`src/rtl/controlador_sinal_if.sv`:
```
// Command/indication bundle between game logic and the blink controller.
interface controlador_sinal_if #(
    parameter int unsigned NUM_W = 3
) ();
    logic             start;
    logic             stop;
    logic [NUM_W-1:0] num_blinks;
    logic             sig_out;
    logic             busy;
    logic             done;

    // Game logic side: issues commands, observes status.
    modport master (
        output start, stop, num_blinks,
        input  sig_out, busy, done
    );

    // Controller side: accepts commands, drives pin and status.
    modport slave (
        input  start, stop, num_blinks,
        output sig_out, busy, done
    );
endinterface

```
`src/rtl/controlador_sinal.sv`:
```
// Blink controller: a one-cycle start pulse produces N timed activations of an
// LED/buzzer pin, with busy while running and a one-cycle done at the end.
module controlador_sinal #(
    parameter int unsigned ON_TICKS   = 255,
    parameter int unsigned OFF_TICKS  = 255,
    parameter int unsigned CNT_W      = 10,
    parameter int unsigned NUM_W      = 3,
    parameter bit          ACTIVE_LOW = 1'b1
) (
    input logic                clk,
    input logic                rst_n,
    controlador_sinal_if.slave bus
);

    localparam logic [CNT_W-1:0] OnLast    = CNT_W'(ON_TICKS - 1);
    localparam logic [CNT_W-1:0] OffLast   = CNT_W'(OFF_TICKS - 1);
    localparam logic             SigActive = ACTIVE_LOW ? 1'b0 : 1'b1;
    localparam logic             SigIdle   = ~SigActive;

    typedef enum logic [1:0] {
        StIdle,
        StOn,
        StOff
    } state_e;

    state_e           state_q, state_d;
    logic [CNT_W-1:0] tick_q, tick_d;
    logic [NUM_W-1:0] remaining_q, remaining_d;
    logic             sig_out_q, sig_out_d;
    logic             busy_q, busy_d;
    logic             done_q, done_d;

    // Next-state logic; outputs are derived from the next state so they are
    // registered yet aligned with the state they describe.
    always_comb begin
        state_d     = state_q;
        tick_d      = tick_q;
        remaining_d = remaining_q;
        done_d      = 1'b0;

        unique case (state_q)
            StIdle: begin
                // stop has priority over a simultaneous start
                if (bus.start && !bus.stop) begin
                    if (bus.num_blinks != '0) begin
                        remaining_d = bus.num_blinks;
                        tick_d      = '0;
                        state_d     = StOn;
                    end else begin
                        // zero-length pattern completes immediately
                        done_d = 1'b1;
                    end
                end
            end
            StOn: begin
                if (bus.stop) begin
                    state_d     = StIdle;
                    tick_d      = '0;
                    remaining_d = '0;
                end else if (tick_q == OnLast) begin
                    tick_d      = '0;
                    remaining_d = remaining_q - NUM_W'(1);
                    if (remaining_q == NUM_W'(1)) begin
                        // last blink: no trailing off period
                        state_d = StIdle;
                        done_d  = 1'b1;
                    end else begin
                        state_d = StOff;
                    end
                end else begin
                    tick_d = tick_q + CNT_W'(1);
                end
            end
            StOff: begin
                if (bus.stop) begin
                    state_d     = StIdle;
                    tick_d      = '0;
                    remaining_d = '0;
                end else if (tick_q == OffLast) begin
                    tick_d  = '0;
                    state_d = StOn;
                end else begin
                    tick_d = tick_q + CNT_W'(1);
                end
            end
            default: begin
                state_d     = StIdle;
                tick_d      = '0;
                remaining_d = '0;
            end
        endcase

        sig_out_d = (state_d == StOn) ? SigActive : SigIdle;
        busy_d    = (state_d != StIdle);
    end

    // State and output registers; reset forces the pin inactive at once.
    always_ff @(posedge clk or negedge rst_n) begin
        if (!rst_n) begin
            state_q     <= StIdle;
            tick_q      <= '0;
            remaining_q <= '0;
            sig_out_q   <= SigIdle;
            busy_q      <= 1'b0;
            done_q      <= 1'b0;
        end else begin
            state_q     <= state_d;
            tick_q      <= tick_d;
            remaining_q <= remaining_d;
            sig_out_q   <= sig_out_d;
            busy_q      <= busy_d;
            done_q      <= done_d;
        end
    end

    assign bus.sig_out = sig_out_q;
    assign bus.busy    = busy_q;
    assign bus.done    = done_q;

endmodule
```
`src/flat_wrapper.sv`:
```
// flat-port wrapper written by rule: the top's interface ports become plain ports
module controlador_sinal_flat 
#(
    parameter int unsigned ON_TICKS   = 255,
    parameter int unsigned OFF_TICKS  = 255,
    parameter int unsigned CNT_W      = 10,
    parameter int unsigned NUM_W      = 3,
    parameter bit          ACTIVE_LOW = 1'b1
)
  (clk, rst_n, bus_start, bus_stop, bus_num_blinks, bus_sig_out, bus_busy, bus_done);
  controlador_sinal_if #(.NUM_W(NUM_W)) bus_i ();
  input logic clk;
  input logic rst_n;
  input wire logic [$bits(bus_i.start)-1:0] bus_start;
  input wire logic [$bits(bus_i.stop)-1:0] bus_stop;
  input wire logic [$bits(bus_i.num_blinks)-1:0] bus_num_blinks;
  output wire logic [$bits(bus_i.sig_out)-1:0] bus_sig_out;
  output wire logic [$bits(bus_i.busy)-1:0] bus_busy;
  output wire logic [$bits(bus_i.done)-1:0] bus_done;
  assign bus_i.start = bus_start;
  assign bus_i.stop = bus_stop;
  assign bus_i.num_blinks = bus_num_blinks;
  assign bus_sig_out = bus_i.sig_out;
  assign bus_busy = bus_i.busy;
  assign bus_done = bus_i.done;
  controlador_sinal #(.ON_TICKS(ON_TICKS), .OFF_TICKS(OFF_TICKS), .CNT_W(CNT_W), .NUM_W(NUM_W), .ACTIVE_LOW(ACTIVE_LOW)) u_core (.clk(clk), .rst_n(rst_n), .bus(bus_i));
endmodule
```
`config.mk`:
```
export PLATFORM = ihp-sg13g2
export DESIGN_NAME = controlador_sinal_flat
export DESIGN_NICKNAME = d
export VERILOG_FILES = /design/src/rtl/controlador_sinal_if.sv /design/src/rtl/controlador_sinal.sv /design/src/flat_wrapper.sv
export SDC_FILE = /design/constraint.sdc
export NUM_CORES = 1
export LEC_CHECK = 0
export BUFFER_PORTS_ARGS = -buffer_cell sg13g2_buf_2
export CORE_AREA = 30 30 93 96
export CTS_CLUSTER_SIZE = 8
export DETAILED_ROUTE_END_ITERATION = 10
export DIE_AREA = 0 0 123 126
export HOLD_SLACK_MARGIN = 0.03
export PLACE_DENSITY = 0.66
export SYNTH_ARGS = -nofsm -noshare
export SYNTH_HDL_FRONTEND = slang
export SYNTH_SLANG_ARGS = --single-unit
```
`constraint.sdc`:
```
create_clock -name clk -period 1.3 [get_ports clk]
set_clock_uncertainty 0.1 [all_clocks]
set_input_delay 0.195 -clock clk [delete_from_list [all_inputs] [get_ports clk]]
set_output_delay 0.195 -clock clk [all_outputs]
set_load 0.03 [all_outputs]
```
# After elaboration in Yosys (flattened, before gate mapping)
# Index checks and enable logic that the tools add are counted.
[totals] reg_bits=18 latchBits=0 mem_bits_rw=0 romBits=0 input_bits=7 out_inout_bits=3 word_cells=51 mem_count=0
[op_classes] n_addsub=2 multipliers=0 n_div=0 order_cmp=0 eq_ne=9 n_shift=0 muxes=26 n_bitwise=0 reduce_logical=8
[ops] op="10-bit 2-to-1 mux" count=4
[ops] op="10-bit case mux with 2 select lines" count=1
[ops] op="3-bit 2-to-1 mux" count=5
[ops] op="2-bit 2-to-1 mux" count=7
[ops] op="10-bit by 1-bit adder with 10-bit output (second input constant)" count=1
[ops] op="10-bit by 8-bit == test with 1-bit output (second input constant)" count=1
[ops] op="3-bit case mux with 3 select lines" count=1
[ops] op="1-bit 2-to-1 mux" count=6
[ops] op="2-bit case mux with 3 select lines" count=1
[ops] op="2-bit by 1-bit == test with 1-bit output (second input constant)" count=2
[ops] op="2-bit by 1-bit inequality test with 1-bit output (second input constant)" count=2
[ops] op="4-bit AND reduction" count=1
[ops] op="3-bit by 1-bit == test with 1-bit output (second input constant)" count=1
[ops] op="3-bit by 2-bit inequality test with 1-bit output (second input constant)" count=1
[ops] op="3-bit nonzero test" count=1
[ops] op="3-bit by 1-bit subtractor with 3-bit output (second input constant)" count=1
[ops] op="2-bit == test (second input constant)" count=1
[ops] op="2-bit zero test" count=1
[ops] op="2-bit inequality test (second input constant)" count=1
[ops] op="1-bit case mux with 2 select lines" count=1
[ops] op="2-bit AND reduction" count=1
[ops] op="2-bit nonzero test" count=1
[ops] op="2-bit OR reduction" count=1
[ops] op="1-bit logical AND" count=1
[ops] op="1-bit zero test" count=1

# Logic depth before layout (Yosys ltp)
# Gate-level depths: netlist (run 1).
[logic_depth] word_depth=7 mapped_depth=7 depth_no_buf=5

# Worst setup path before layout (run 1)
# OpenSTA, ideal clock, no wires.
[synth_timing] path_type="reg2reg" startpoint="register u_core.tick_q[4]" endpoint="register u_core.remaining_q[1]" setup_ns=0.125 t_arrival_ns=0.956 required_ns=1.075 setup_slack_ns=0.119 stages_incl_launch_ff=6 n_path_buf=0 period_less_slack_ns=1.181 path_cell_list="dfrbpq_1 > nand4_1 > nor4_2 > nand2b_1 > nand3_1 > a21oi_1"
[synth_between] elab_chain_cells=3
[synth_rtl] element="start, declared" line="controlador_sinal.sv:27" source="logic [CNT_W-1:0] tick_q, tick_d;"
[synth_rtl] element="start signal, assigned" line="controlador_sinal.sv:108" source="tick_q <= tick_d;"
[synth_rtl] element="10-bit by 8-bit == test with 1-bit output" line="controlador_sinal.sv:60" source="end else if (tick_q == OnLast) begin"
[synth_rtl] element="3-bit by 2-bit inequality test with 1-bit output (no line)"
[synth_rtl] element="4-bit AND reduction (no line)"
[synth_rtl] element="end signal, assigned" line="controlador_sinal.sv:109" source="remaining_q <= remaining_d;"
[synth_rtl] element="end, declared" line="controlador_sinal.sv:28" source="logic [NUM_W-1:0] remaining_q, remaining_d;"
# Every way passes these cells.
# A chain may end at the register's enable or synchronous reset.

# Final worst setup path (run 1)
[layout_timing] startpoint="register u_core.tick_q[5]" endpoint="register u_core.remaining_q[2]"
# The elaborated chain is that of the path after synthesis.

==> results of run 1 <==
-- placed cells by master, fill, tap and decap left out, types with 3 or more instances in the layout --
master / synthesis / layout
nor2_1: 19 / 19
xor2_1: 6 / 6
buf_1: 2 / 8
nand2b_1: 6 / 6
o21ai_1: 5 / 5
nand2_1: 3 / 3
inv_1: 8 / 10
nor2b_1: 3 / 3
nor3_1: 4 / 4
a21oi_1: 12 / 12
buf_2: 0 / 15
nand3_1: 10 / 10
dfrbpq_1: 18 / 18
-- state kept, by name (all words and copies together), names as in the netlist --
name	flops
u_core.bus.done	1
u_core.bus.sig_out	1
u_core.state_q	2
u_core.tick_q	10
u_core.bus.busy	1
u_core.remaining_q	3
-- power by group --
group / total, uW / switching [uW] / internal (uW)
sequential: 823 / 28.6 / 795
combinational: 126 / 71.5 / 54.1
clock: 201 / 120 / 81.1
total: 1150 / 220 / 930
-- worst max-delay path: stages, from the launching register on --
cell and delay, ps:
dfrbpq_1 220, nand4_1 180, nor4_2 180, buf_2 140, buf_1 90, nand3_1 100, nand3_1 70, o21ai_1 40
-- layout make-up --
cell class              count  area (sq um)
clock buffers               5         45.36
clock inverters             2         10.89
fillers                   247          2005
inverters                   8         43.55
multi-input cells          87         860.0
flip-flops and latches     18         881.8
repair buffers             19         163.3
-- stage by stage --
| stage | setup TNS [ps] | cell area (sq um) | std cells | util (%) | hold WS, ps |
|---|---|---|---|---|---|
| floorplan | 0 | 1800 | 115 | - | 150.9 |
| CTS | 0 | 1989 | 137 | 49.59 | 58.02 |
| global placement | 0 | 1932 | 130 | 48.19 | 182.8 |
| global route | -8.634 | 2005 | 139 | 50.00 | 47.67 |
| finish | 0 | 2005 | 139 | 50.00 | 73.86 |
| detailed placement | 0 | 1932 | 130 | 48.19 | 187.6 |
-- cell families after synthesis --
kind of cell,count (synthesis)
mux,2
simple gates,56
xor+xnor,7
flops,18
buf+inv,10
compound gates,22
-- worst paths after layout --
path / start / to / slack, ps
max: u_core.tick_q[5] / u_core.remaining_q[2] / 80
min: bus_stop / u_core.bus.busy / 70
max reg2reg: u_core.tick_q[5] / u_core.remaining_q[2] / 80
min reg2reg: u_core.tick_q[8] / u_core.tick_q[8] / 210
max in group asynchronous: rst_n / u_core.tick_q[9] / 690
min in group asynchronous: rst_n / u_core.tick_q[7] / 140
-- cells in the mapped netlist, types with 2 or more instances --
| master | instances | area [sq um] |
|---|---|---|
| o21ai_1 | 5 | 45.36 |
| nor3_1 | 4 | 36.29 |
| nand2b_1 | 6 | 54.43 |
| inv_1 | 8 | 43.55 |
| xor2_1 | 6 | 87.09 |
| a21oi_1 | 12 | 108.9 |
| nor2b_1 | 3 | 27.22 |
| buf_1 | 2 | 14.52 |
| nand3_1 | 10 | 90.72 |
| nor2_1 | 19 | 137.9 |
| nand4_1 | 2 | 21.77 |
| dfrbpq_1 | 18 | 881.8 |
| nand2_1 | 3 | 21.77 |
| nand3b_1 | 2 | 25.40 |
| a22oi_1 | 2 | 21.70 |
| and2_1 | 2 | 18.14 |
| mux2_1 | 2 | 36.29 |
-- what timing repair did --
| action | 4_1_cts | 5_1_grt |
|---|---|---|
| hold buffers | 0 | 0 |
| pin swaps | 1 | 2 |
| endpoints found under the setup margin | 3 | 14 |
| setup buffers | 0 | 2 |
-- per-layer routing --
layer   global-route usage (%)  routed length, um  up-vias
Metal4                       0                 44        0
Metal2                   7.141               1780      373
Metal1                       -                  -      458
Metal5                       0                  0        -
Metal3                   4.412               1277       14
==> out/summary.txt, run 1 <==
Synth Instances: 115
Critical Path Source Type: register
Final worst path period need: 1218 ps
Yosys cell types: 26
Crit path max fanout: 6
Yosys reg bits: 18
FMAX: 821.2 MHz
Starting Density: 44.89%
Total Wirelength: 3.102 mm
Peak VDD IR: 0.002312 V
Reported max-cap violation count: 0
Pin count of the biggest net entering global routing: 9
Final worst slack: 82.20 ps
Initial antenna violation count: 0
Nets: 146
Antenna Nets Post-Route: 0
Outcome: complete, no violations
Warnings from Yosys: 1
Seq/Total Area, Yosys: 48.99%
DR vias/cell: 6.079
Xor/xnor share of the synthesized area: 5.645%
Core area: 0.004010 sq mm
Remaining DRCs: 0
Simple-gate share of the synthesized area: 28.03%
Die height: 126 um
Post-synthesis mux area share: 2.016%
Routability cong.: 0.4918
Worst Path Arrival: 1200 ps
Final HPWL DP: 2.391 mm
Post-Syn Area: 0.001800 sq mm
Clk buf depth: 2
Largest family of logic cells by synthesized area: simple AND/OR/NAND/NOR gates
Compound-Gate Fraction of Synth Area: 12.09%
# setup viols final: 0
Antenna diodes: 0
DR iter-0 viols: 46
Clock latency on the worst-skew pair: 190 ps
Port buffer count: 9
CTS tree: done
CP endpoint kind: register
Share of layout cells above drive strength 1: 12.95%
Clk sink count: 18
TritonRoute pass-1 iters: 4
Final Hold Viols: 0
Hold Path Depth: 2
Tap Count: 0
Setup CP Type: register to register
Total congestion overflow: 0
Area growth, synth to finish: 11.39%
Design Power: 1150 uW
P per Cell Area: 573.8 mW/mm^2
Final max-slew violation count: 0
Pins over their fanout limit: 0
Post_cts resized: 0
R2R depth: 7
Tcrit/Tclk final: 93.68%
Vias after detailed routing: 845
Hold WC Path Type: input pin to register
Rel. slew slack: 91.93%
IO Pins: 10
Worst-path clk slew: 60 ps
# H-tree levels: 2
GRT Util Overall: 2.803%
Ys flop type: dfrbpq_1
Critical Path RT: 1280 ps
First-pass GRT wire length: 4.874 mm
Die ar.: 0.01550 sq mm
Row Count: 17
Die X: 123 um
Vias in the first global route: 817
Syn_nets: 122
CTS buffer count: 5
Worst Tran Pin Value: 202.3 ps
Routed WL per cell: 22.32 um
Pleak: 0.1315 uW
Synth Area per Inst: 15.65 sq um
CTS root buffer: buf_2
Pre-CTS setup slack: 46.75 ps
No activity file was read; power rests on OpenSTA's default activity.
==> run 2, diff against run 1 <==
ABC_AREA = 1   (was unset)
PLACE_DENSITY = 0.69   (was 0.66)
==> run 2 against run 1 <==
Against the previous run: area after synthesis increased by 6.0%; design area increased by 2.8%; worst setup slack improved by 130 ps; total power increased by 2.4%; register-to-register slack improved by 130 ps; routed wire length decreased by 2.1%; die area unchanged; critical path depth unchanged; via count increased by 1.4%; critical endpoint is now u_core.bus.sig_out; largest cell class is now multi-input gates.
==> out/summary.txt, run 2 <==
Outcome: complete, no violations (unchanged)
Worst-path clk slew: 50 ps (was 60 ps)
Antenna diodes: 0 (unchanged)
Clock latency on the worst-skew pair: 190 ps (about the same)
Warnings from Yosys: 1 (unchanged)
Remaining DRCs: 0 (unchanged)
RSZ-0062 raised after global routing: false
Reg2reg setup slack: 210 ps (was 80 ps)
Reported max-cap violation count: 0 (unchanged)
Ys flop type: dfrbpq_1 (unchanged)
P per Cell Area: 571.5 mW/mm^2 (was 573.8 mW/mm^2)
Antenna Nets Post-Route: 0 (unchanged)
Starting Density: 47.60% (was 44.89%)
# setup viols final: 0 (unchanged)
Core area: 0.004010 sq mm (unchanged)
Peak VDD IR: 0.006277 V (was 0.002312 V)
Pin count of the biggest net entering global routing: 9 (unchanged)
Tap Count: 0 (unchanged)
CTS buffer count: 5 (unchanged)
CTS tree: done (unchanged)
Crit path max fanout: 5 (was 6)
TritonRoute pass-1 iters: 4 (unchanged)
IO Pins: 10 (unchanged)
Clk sink count: 18 (unchanged)
Leading area contributor after synthesis: dfrbpq_1 (unchanged)
Final HPWL DP: 2.416 mm (was 2.391 mm)
Post-cts hold buffer count: 0 (unchanged)
Slowest stage cell, crit path: dfrbpq_1 (unchanged)
Placed Instances: 150 (was 130)
GRT Util Overall: 2.957% (was 2.803%)
Setup crit start: u_core.tick_q[3] (was u_core.tick_q[5])
Tcrit/Tclk final: 84.06% (was 93.68%)
Hold WC Path Type: input pin to async pin (was input pin to register)
Rel. slew slack: 90.30% (was 91.93%)
Die ar.: 0.01550 sq mm (unchanged)
Final worst path period need: 1093 ps (was 1218 ps)
Synth top area share: 46.20% (was 48.99%)
Final Hold Viols: 0 (unchanged)
Final max-slew violation count: 0 (unchanged)
Post-CTS Repair Setup Buffers: 0 (unchanged)
Critical Path RT: 1280 ps (about the same)
Nets: 164 (was 146)
Reg2reg start: u_core.tick_q[3] (was u_core.tick_q[5])
Fin cells: 157 (was 139)
DR iter-0 viols: 37 (was 46)
FMAX: 915.1 MHz (was 821.2 MHz)
Biggest regs: u_core.tick_q (10), u_core.remaining_q (3), u_core.state_q (2) (unchanged)
Setup CP Type: register to register (unchanged)
Post_cts resized: 0 (unchanged)
Commonest non-fill, non-tap cell in the layout: nand2_1 (was nor2_1)
Critical Path Max Stage Delay: 230 ps (was 220 ps)
Worst Tran Pin Value: 243.3 ps (was 202.3 ps)
Reg-to-Reg End: u_core.bus.sig_out (was u_core.remaining_q[2])
CTS root buffer: buf_2 (unchanged)
Setup TNS: 0 ps (unchanged)
Final Core Density: 51.40% (was 50.00%)
Vias after detailed routing: 857 (was 845)
First-pass GRT wire length: 5.097 mm (was 4.874 mm)
Area growth, synth to finish: 7.985% (was 11.39%)
Worst Path Arrival: 1080 ps (was 1200 ps)
Vias in the first global route: 835 (was 817)
End of the critical path: u_core.bus.sig_out (was u_core.remaining_q[2])
# H-tree levels: 2 (unchanged)
Row Count: 17 (unchanged)
Yosys cell types: 19 (was 26)
Initial antenna violation count: 0 (unchanged)
Commonest non-fill, non-tap cells in the layout: 42 x nand2_1, 18 x inv_1, 18 x dfrbpq_1 (was 19 x nor2_1, 18 x dfrbpq_1, 15 x buf_2)
Largest register FFs: 10 (unchanged)
Total Wirelength: 3.037 mm (was 3.102 mm)
Synth Instances: 139 (was 115)
DR vias/cell: 5.459 (was 6.079)
Wire length on Metal2: 1.657 mm (was 1.780 mm)
CP endpoint kind: register (unchanged)
Clk buf depth: 2 (unchanged)
Port buffer count: 9 (unchanged)
Metal3 WL post-DR: 1.325 mm (was 1.277 mm)
Metal4 routed WL: 54 um (was 44 um)
Total congestion overflow: 0 (unchanged)
Routability cong.: 0.4844 (was 0.4918)
Routed WL per cell: 19.34 um (was 22.32 um)
Pleak: 0.1273 uW (was 0.1315 uW)
Most frequent cells after synthesis: 42 x nand2_1, 18 x dfrbpq_1, 16 x inv_1, 10 x nand3_1 (was 19 x nor2_1, 18 x dfrbpq_1, 12 x a21oi_1, 10 x nand3_1, 8 x inv_1)
Die height: 126 um (unchanged)
Worst path cell trace: nand2_1 -> nor2_2 -> nand3_1 -> nand2_2 -> nand2_2 -> nor2_2 -> inv_1 (was nand4_1 -> nor4_2 -> buf_2 -> buf_1 -> nand3_1 -> nand3_1 -> o21ai_1)
Post-Syn Area: 0.001909 sq mm (was 0.001800 sq mm)
Yosys reg bits: 18 (unchanged)
Seq/Total Area, Yosys: 46.20% (was 48.99%)
Most flop-heavy register: u_core.tick_q (unchanged)
Pins over their fanout limit: 0 (unchanged)
# fillers: 242 (was 247)
Die X: 123 um (unchanged)
Syn_nets: 146 (was 122)
Most common cell in the netlist: nand2_1 (was nor2_1)
Synth Area per Inst: 13.73 sq um (was 15.65 sq um)
Critical Path Source Type: register (unchanged)
R2R depth: 7 (unchanged)
Share of layout cells above drive strength 1: 21.66% (was 12.95%)
Ranking of synthesized cells by area: dfrbpq_1 46%, nand2_1 16%, nand2_2 5.1% (was dfrbpq_1 49%, nor2_1 7.7%, a21oi_1 6.0%)
run 2: cell types whose count changed after synthesis, moves of 5 or more:
cell | before | now
nand2_1 | 3 | 42
a21oi_1 | 12 | 1
nor2_1 | 19 | 9
nand2_2 | 0 | 9
inv_1 | 8 | 16
nor2_2 | 0 | 6
xor2_1 | 6 | 1
run 2: where the power goes:
part | switching [uW] | internal, uW
registers | 34.0 | 806
logic | 85.6 | 54.4
clock network | 117 | 80.8
total | 236 | 941
run 2: kinds of logic (layout without fill, tap and decap cells):
logic type	count (synthesis)	count (layout)	share of synthesized area (%)
AOI/OAI and AO/OA	11	11	5.321
DFF	18	18	46.20
xor gates and xnor gates	6	6	4.563
and+or+nand+nor	86	86	38.59
buffers and inverters	18	36	5.323
run 2: through the flow:
stage	area [sq um]	hold WS, ps	total power [uW]	setup slack, ps
6_report	2061	83.30	1178	207.3
5_1_grt	2061	65.47	1236	121.1
4_1_cts	2061	82.85	1188	209.2
3_5_place_dp	2005	201.6	992.9	189.4
3_3_place_gp	2005	202.3	986.1	206.1
2_1_floorplan	1909	178.2	944.3	349.2
run 2: cell type report:
class | count | area (sq um) | share of cell area, %
multi-input combinational | 103 | 925.3 | 44.89
clock inverter | 2 | 10.89 | 0.5282
timing repair buffer | 11 | 96.16 | 4.665
inverter | 18 | 101.6 | 4.930
sequential | 18 | 881.8 | 42.78
clock buffer | 5 | 45.36 | 2.201
run 2: worst min-delay path by stage:
stage | startpoint | to | slack, ps | cells past startpoint
2_1_floorplan | u_core.tick_q[2] | u_core.tick_q[2] | 180 | 2
3_3_place_gp | u_core.tick_q[9] | u_core.tick_q[9] | 200 | 2
3_5_place_dp | u_core.tick_q[9] | u_core.tick_q[9] | 200 | 2
4_1_cts | rst_n | u_core.bus.busy | 80 | 1
5_1_grt | rst_n | u_core.bus.busy | 70 | 1
6_report | rst_n | u_core.bus.busy | 80 | 1
run 2: layer usage:
layer	GRT usage [%]	part of all wire, %	up-vias
Metal5	0	0	-
Metal2	7.768	55	368
Metal3	4.480	44	8
Metal1	-	-	481
Metal4	0	1.8	0
run 2: critical path, delay by kind of cell (launching register included):
family	cells	cell delay [ps]
buf+inv	1	50
flops	1	230
simple gates	6	600
==> run 3, diff against run 2 <==
ABC_AREA = 0   (was 1)
PLACE_DENSITY = 0.66   (was 0.69)
clock period = 1.1 ns   (was 1.3 ns; I/O delays follow)
==> run 3 against run 2 <==
Against the previous run: the flow now finishes with violations (setup timing); final cell count is 5.1% higher; worst setup slack lost 210 ps; routed wire length up 2.5%; clock power rose by 22%; count of clock-buffer cells in the layout up 1; worst hold slack better by 7.5 ps.
==> out/summary.txt, run 3 (synthesis gave the netlist of run 1 again) <==
Outcome: complete, but fails checks (was complete, no violations)
Failing checks: setup timing
Post-cts hold buffer count: 0 (unchanged)
Final max-slew violation count: 0 (unchanged)
DP Area: 0.002088 sq mm (was 0.002005 sq mm)
Worst Tran Pin Value: 204.5 ps (was 243.3 ps)
Area taken by multi-input logic gates: 881.8 sq um (was 925.3 sq um)
Reg2reg setup slack: -4 ps (was 210 ps)
Critical Path RT: 1070 ps (was 1280 ps)
Design Power: 1391 uW (was 1178 uW)
Pre-CTS setup slack: -62.66 ps (was 189.4 ps)
IO Pins: 10 (unchanged)
Final worst path period need: 1104 ps (was 1093 ps)
Pins over their fanout limit: 0 (unchanged)
Share of layout cells above drive strength 1: 18.18% (was 21.66%)
FMAX: 906.1 MHz (was 915.1 MHz)
R2R depth: 6 (was 7)
# fillers: 223 (was 242)
Remaining DRCs: 0 (unchanged)
Row Count: 17 (unchanged)
Final Core Density: 56.11% (was 51.40%)
Worst Path Arrival: 1070 ps (was 1080 ps)
Clk buf depth: 2 (unchanged)
CTS root buffer: buf_2 (unchanged)
Rel. slew slack: 91.84% (was 90.30%)
Biggest regs: u_core.tick_q (10), u_core.remaining_q (3), u_core.state_q (2) (unchanged)
Clk sink count: 18 (unchanged)
Port buffer count: 9 (unchanged)
Final Hold Viols: 0 (unchanged)
Critical Path Max Stage Delay: 190 ps (was 230 ps)
Pleak: 0.1208 uW (was 0.1273 uW)
Initial antenna violation count: 0 (unchanged)
Die X: 123 um (unchanged)
Nets: 171 (was 164)
RSZ-0062 raised after global routing: true (was false)
DR vias/cell: 5.515 (was 5.459)
Post-route design area: 0.002250 sq mm (was 0.002061 sq mm)
Most flop-heavy register: u_core.tick_q (unchanged)
First-pass GRT wire length: 4.975 mm (was 5.097 mm)
Peak VDD IR: 0.005497 V (was 0.006277 V)
Reported max-cap violation count: 0 (unchanged)
Critical Path Source Type: register (unchanged)
Core area: 0.004010 sq mm (unchanged)
Routed WL per cell: 18.87 um (was 19.34 um)
# H-tree levels: 2 (unchanged)
Reg2reg start: u_core.tick_q[5] (was u_core.tick_q[3])
Starting Density: 44.89% (was 47.60%)
Die ar.: 0.01550 sq mm (unchanged)
Routability cong.: 0.4902 (was 0.4844)
Total congestion overflow: 0 (unchanged)
TritonRoute pass-1 iters: 4 (unchanged)
Worst-path clk slew: 50 ps (about the same)
Slowest stage cell, crit path: dfrbpq_2 (was dfrbpq_1)
Antenna diodes: 0 (unchanged)
Vias in the first global route: 936 (was 835)
Tcrit/Tclk final: 100.3% (was 84.06%)
Setup CP Type: register to register (unchanged)
Largest register FFs: 10 (unchanged)
Final worst slack: -3.626 ps (was 207.3 ps)
Commonest non-fill, non-tap cell in the layout: buf_1 (was nand2_1)
DR iter-0 viols: 28 (was 37)
Hold WC Path Type: input pin to async pin (unchanged)
CTS buffer count: 5 (unchanged)
Antenna Nets Post-Route: 0 (unchanged)
Worst path cell trace: nand4_1 -> nor4_2 -> buf_4 -> nand2b_2 -> nand3_1 -> a21oi_1 (was nand2_1 -> nor2_2 -> nand3_1 -> nand2_2 -> nand2_2 -> nor2_2 -> inv_1)
Clock latency on the worst-skew pair: 190 ps (about the same)
GRT Util Overall: 2.848% (was 2.957%)
Total Wirelength: 3.113 mm (was 3.037 mm)
Commonest non-fill, non-tap cells in the layout: 30 x buf_1, 19 x nor2_1, 17 x buf_2 (was 42 x nand2_1, 18 x inv_1, 18 x dfrbpq_1)
Flip-flop and latch area: 889.1 sq um (was 881.8 sq um)
Reg-to-Reg End: u_core.remaining_q[1] (was u_core.bus.sig_out)
# setup viols final: 1 (was 0)
Setup TNS: -3.626 ps (was 0 ps)
P per Cell Area: 618.4 mW/mm^2 (was 571.5 mW/mm^2)
Tap Count: 0 (unchanged)
Crit path max fanout: 7 (was 5)
Die height: 126 um (unchanged)
CP endpoint kind: register (unchanged)
Vias after detailed routing: 910 (was 857)
Final HPWL DP: 2.429 mm (was 2.416 mm)
Area growth, synth to finish: 25.00% (was 7.985%)
CTS tree: done (unchanged)
Pin count of the biggest net entering global routing: 9 (unchanged)
==> run 3: cell count changes in the layout (fill, tap and decap cells not counted), moves of 5 or more <==
cell	previous run	this run
nand2_2	9	0
inv_1	18	10
nor2_1	9	19
nor2_2	6	0
a21oi_1	1	11
nand2_1	42	3
buf_1	2	30
xor2_1	1	6
==> run 3: power breakdown <==
part / internal (uW) / switching, uW
Sequential: 943 / 28.0
Combinational: 81.6 / 96.1
Clock: 106 / 137
Total: 1130 / 261
==> run 3: how the worst max path moves through the flow <==
stage	from	endpoint	slack (ps)
3_3_place_gp	bus_stop	u_core.remaining_q[1]	-40
2_1_floorplan	u_core.tick_q[5]	u_core.remaining_q[1]	-20
4_1_cts	u_core.tick_q[3]	u_core.tick_q[4]	-5
5_1_grt	u_core.tick_q[5]	u_core.tick_q[6]	-90
3_5_place_dp	bus_stop	u_core.remaining_q[2]	-60
6_report	u_core.tick_q[5]	u_core.remaining_q[1]	-4
==> run 3: per-stage QoR <==
stage                     instances  hold WS, ps
final                           165        90.75
after detailed placement        150        203.2
after CTS                       164        87.55
after global placement          150        198.1
after global routing            165        70.62
after floorplan                 115        120.9
==> run 3: metal layers <==
| metal | up-vias | GRT usage [%] | wire [um] |
|---|---|---|---|
| Metal1 | 506 | - | - |
| Metal2 | 396 | 6.991 | 1768 |
| Metal3 | 8 | 4.683 | 1310 |
| Metal4 | 0 | 0 | 35 |
| Metal5 | - | 0 | 0 |
==> run 3: area by class of cell <==
| class | instances | area share, % |
|---|---|---|
| Multi-Input combinational cell | 87 | 39.19 |
| Timing Repair Buffer | 44 | 16.53 |
| Clock buffer | 6 | 2.339 |
| Clock inverter | 2 | 0.4839 |
| Sequential cell | 18 | 39.52 |
| Inverter | 8 | 1.935 |
==> run 3: worst max-delay path: cells and delay by family, from the launching register on <==
family	cells	cell delay, ps
flip-flops	1	190
buffers and inverters	1	150
AND/OR/NAND/NOR	4	470
AO/OA/AOI/OAI	1	70
==> run 3: repair_timing <==
item,4_1_cts,5_1_grt
endpoints found under the setup margin,13,18
pin swaps,2,3
setup buffers,6,1
gates resized for setup,1,8
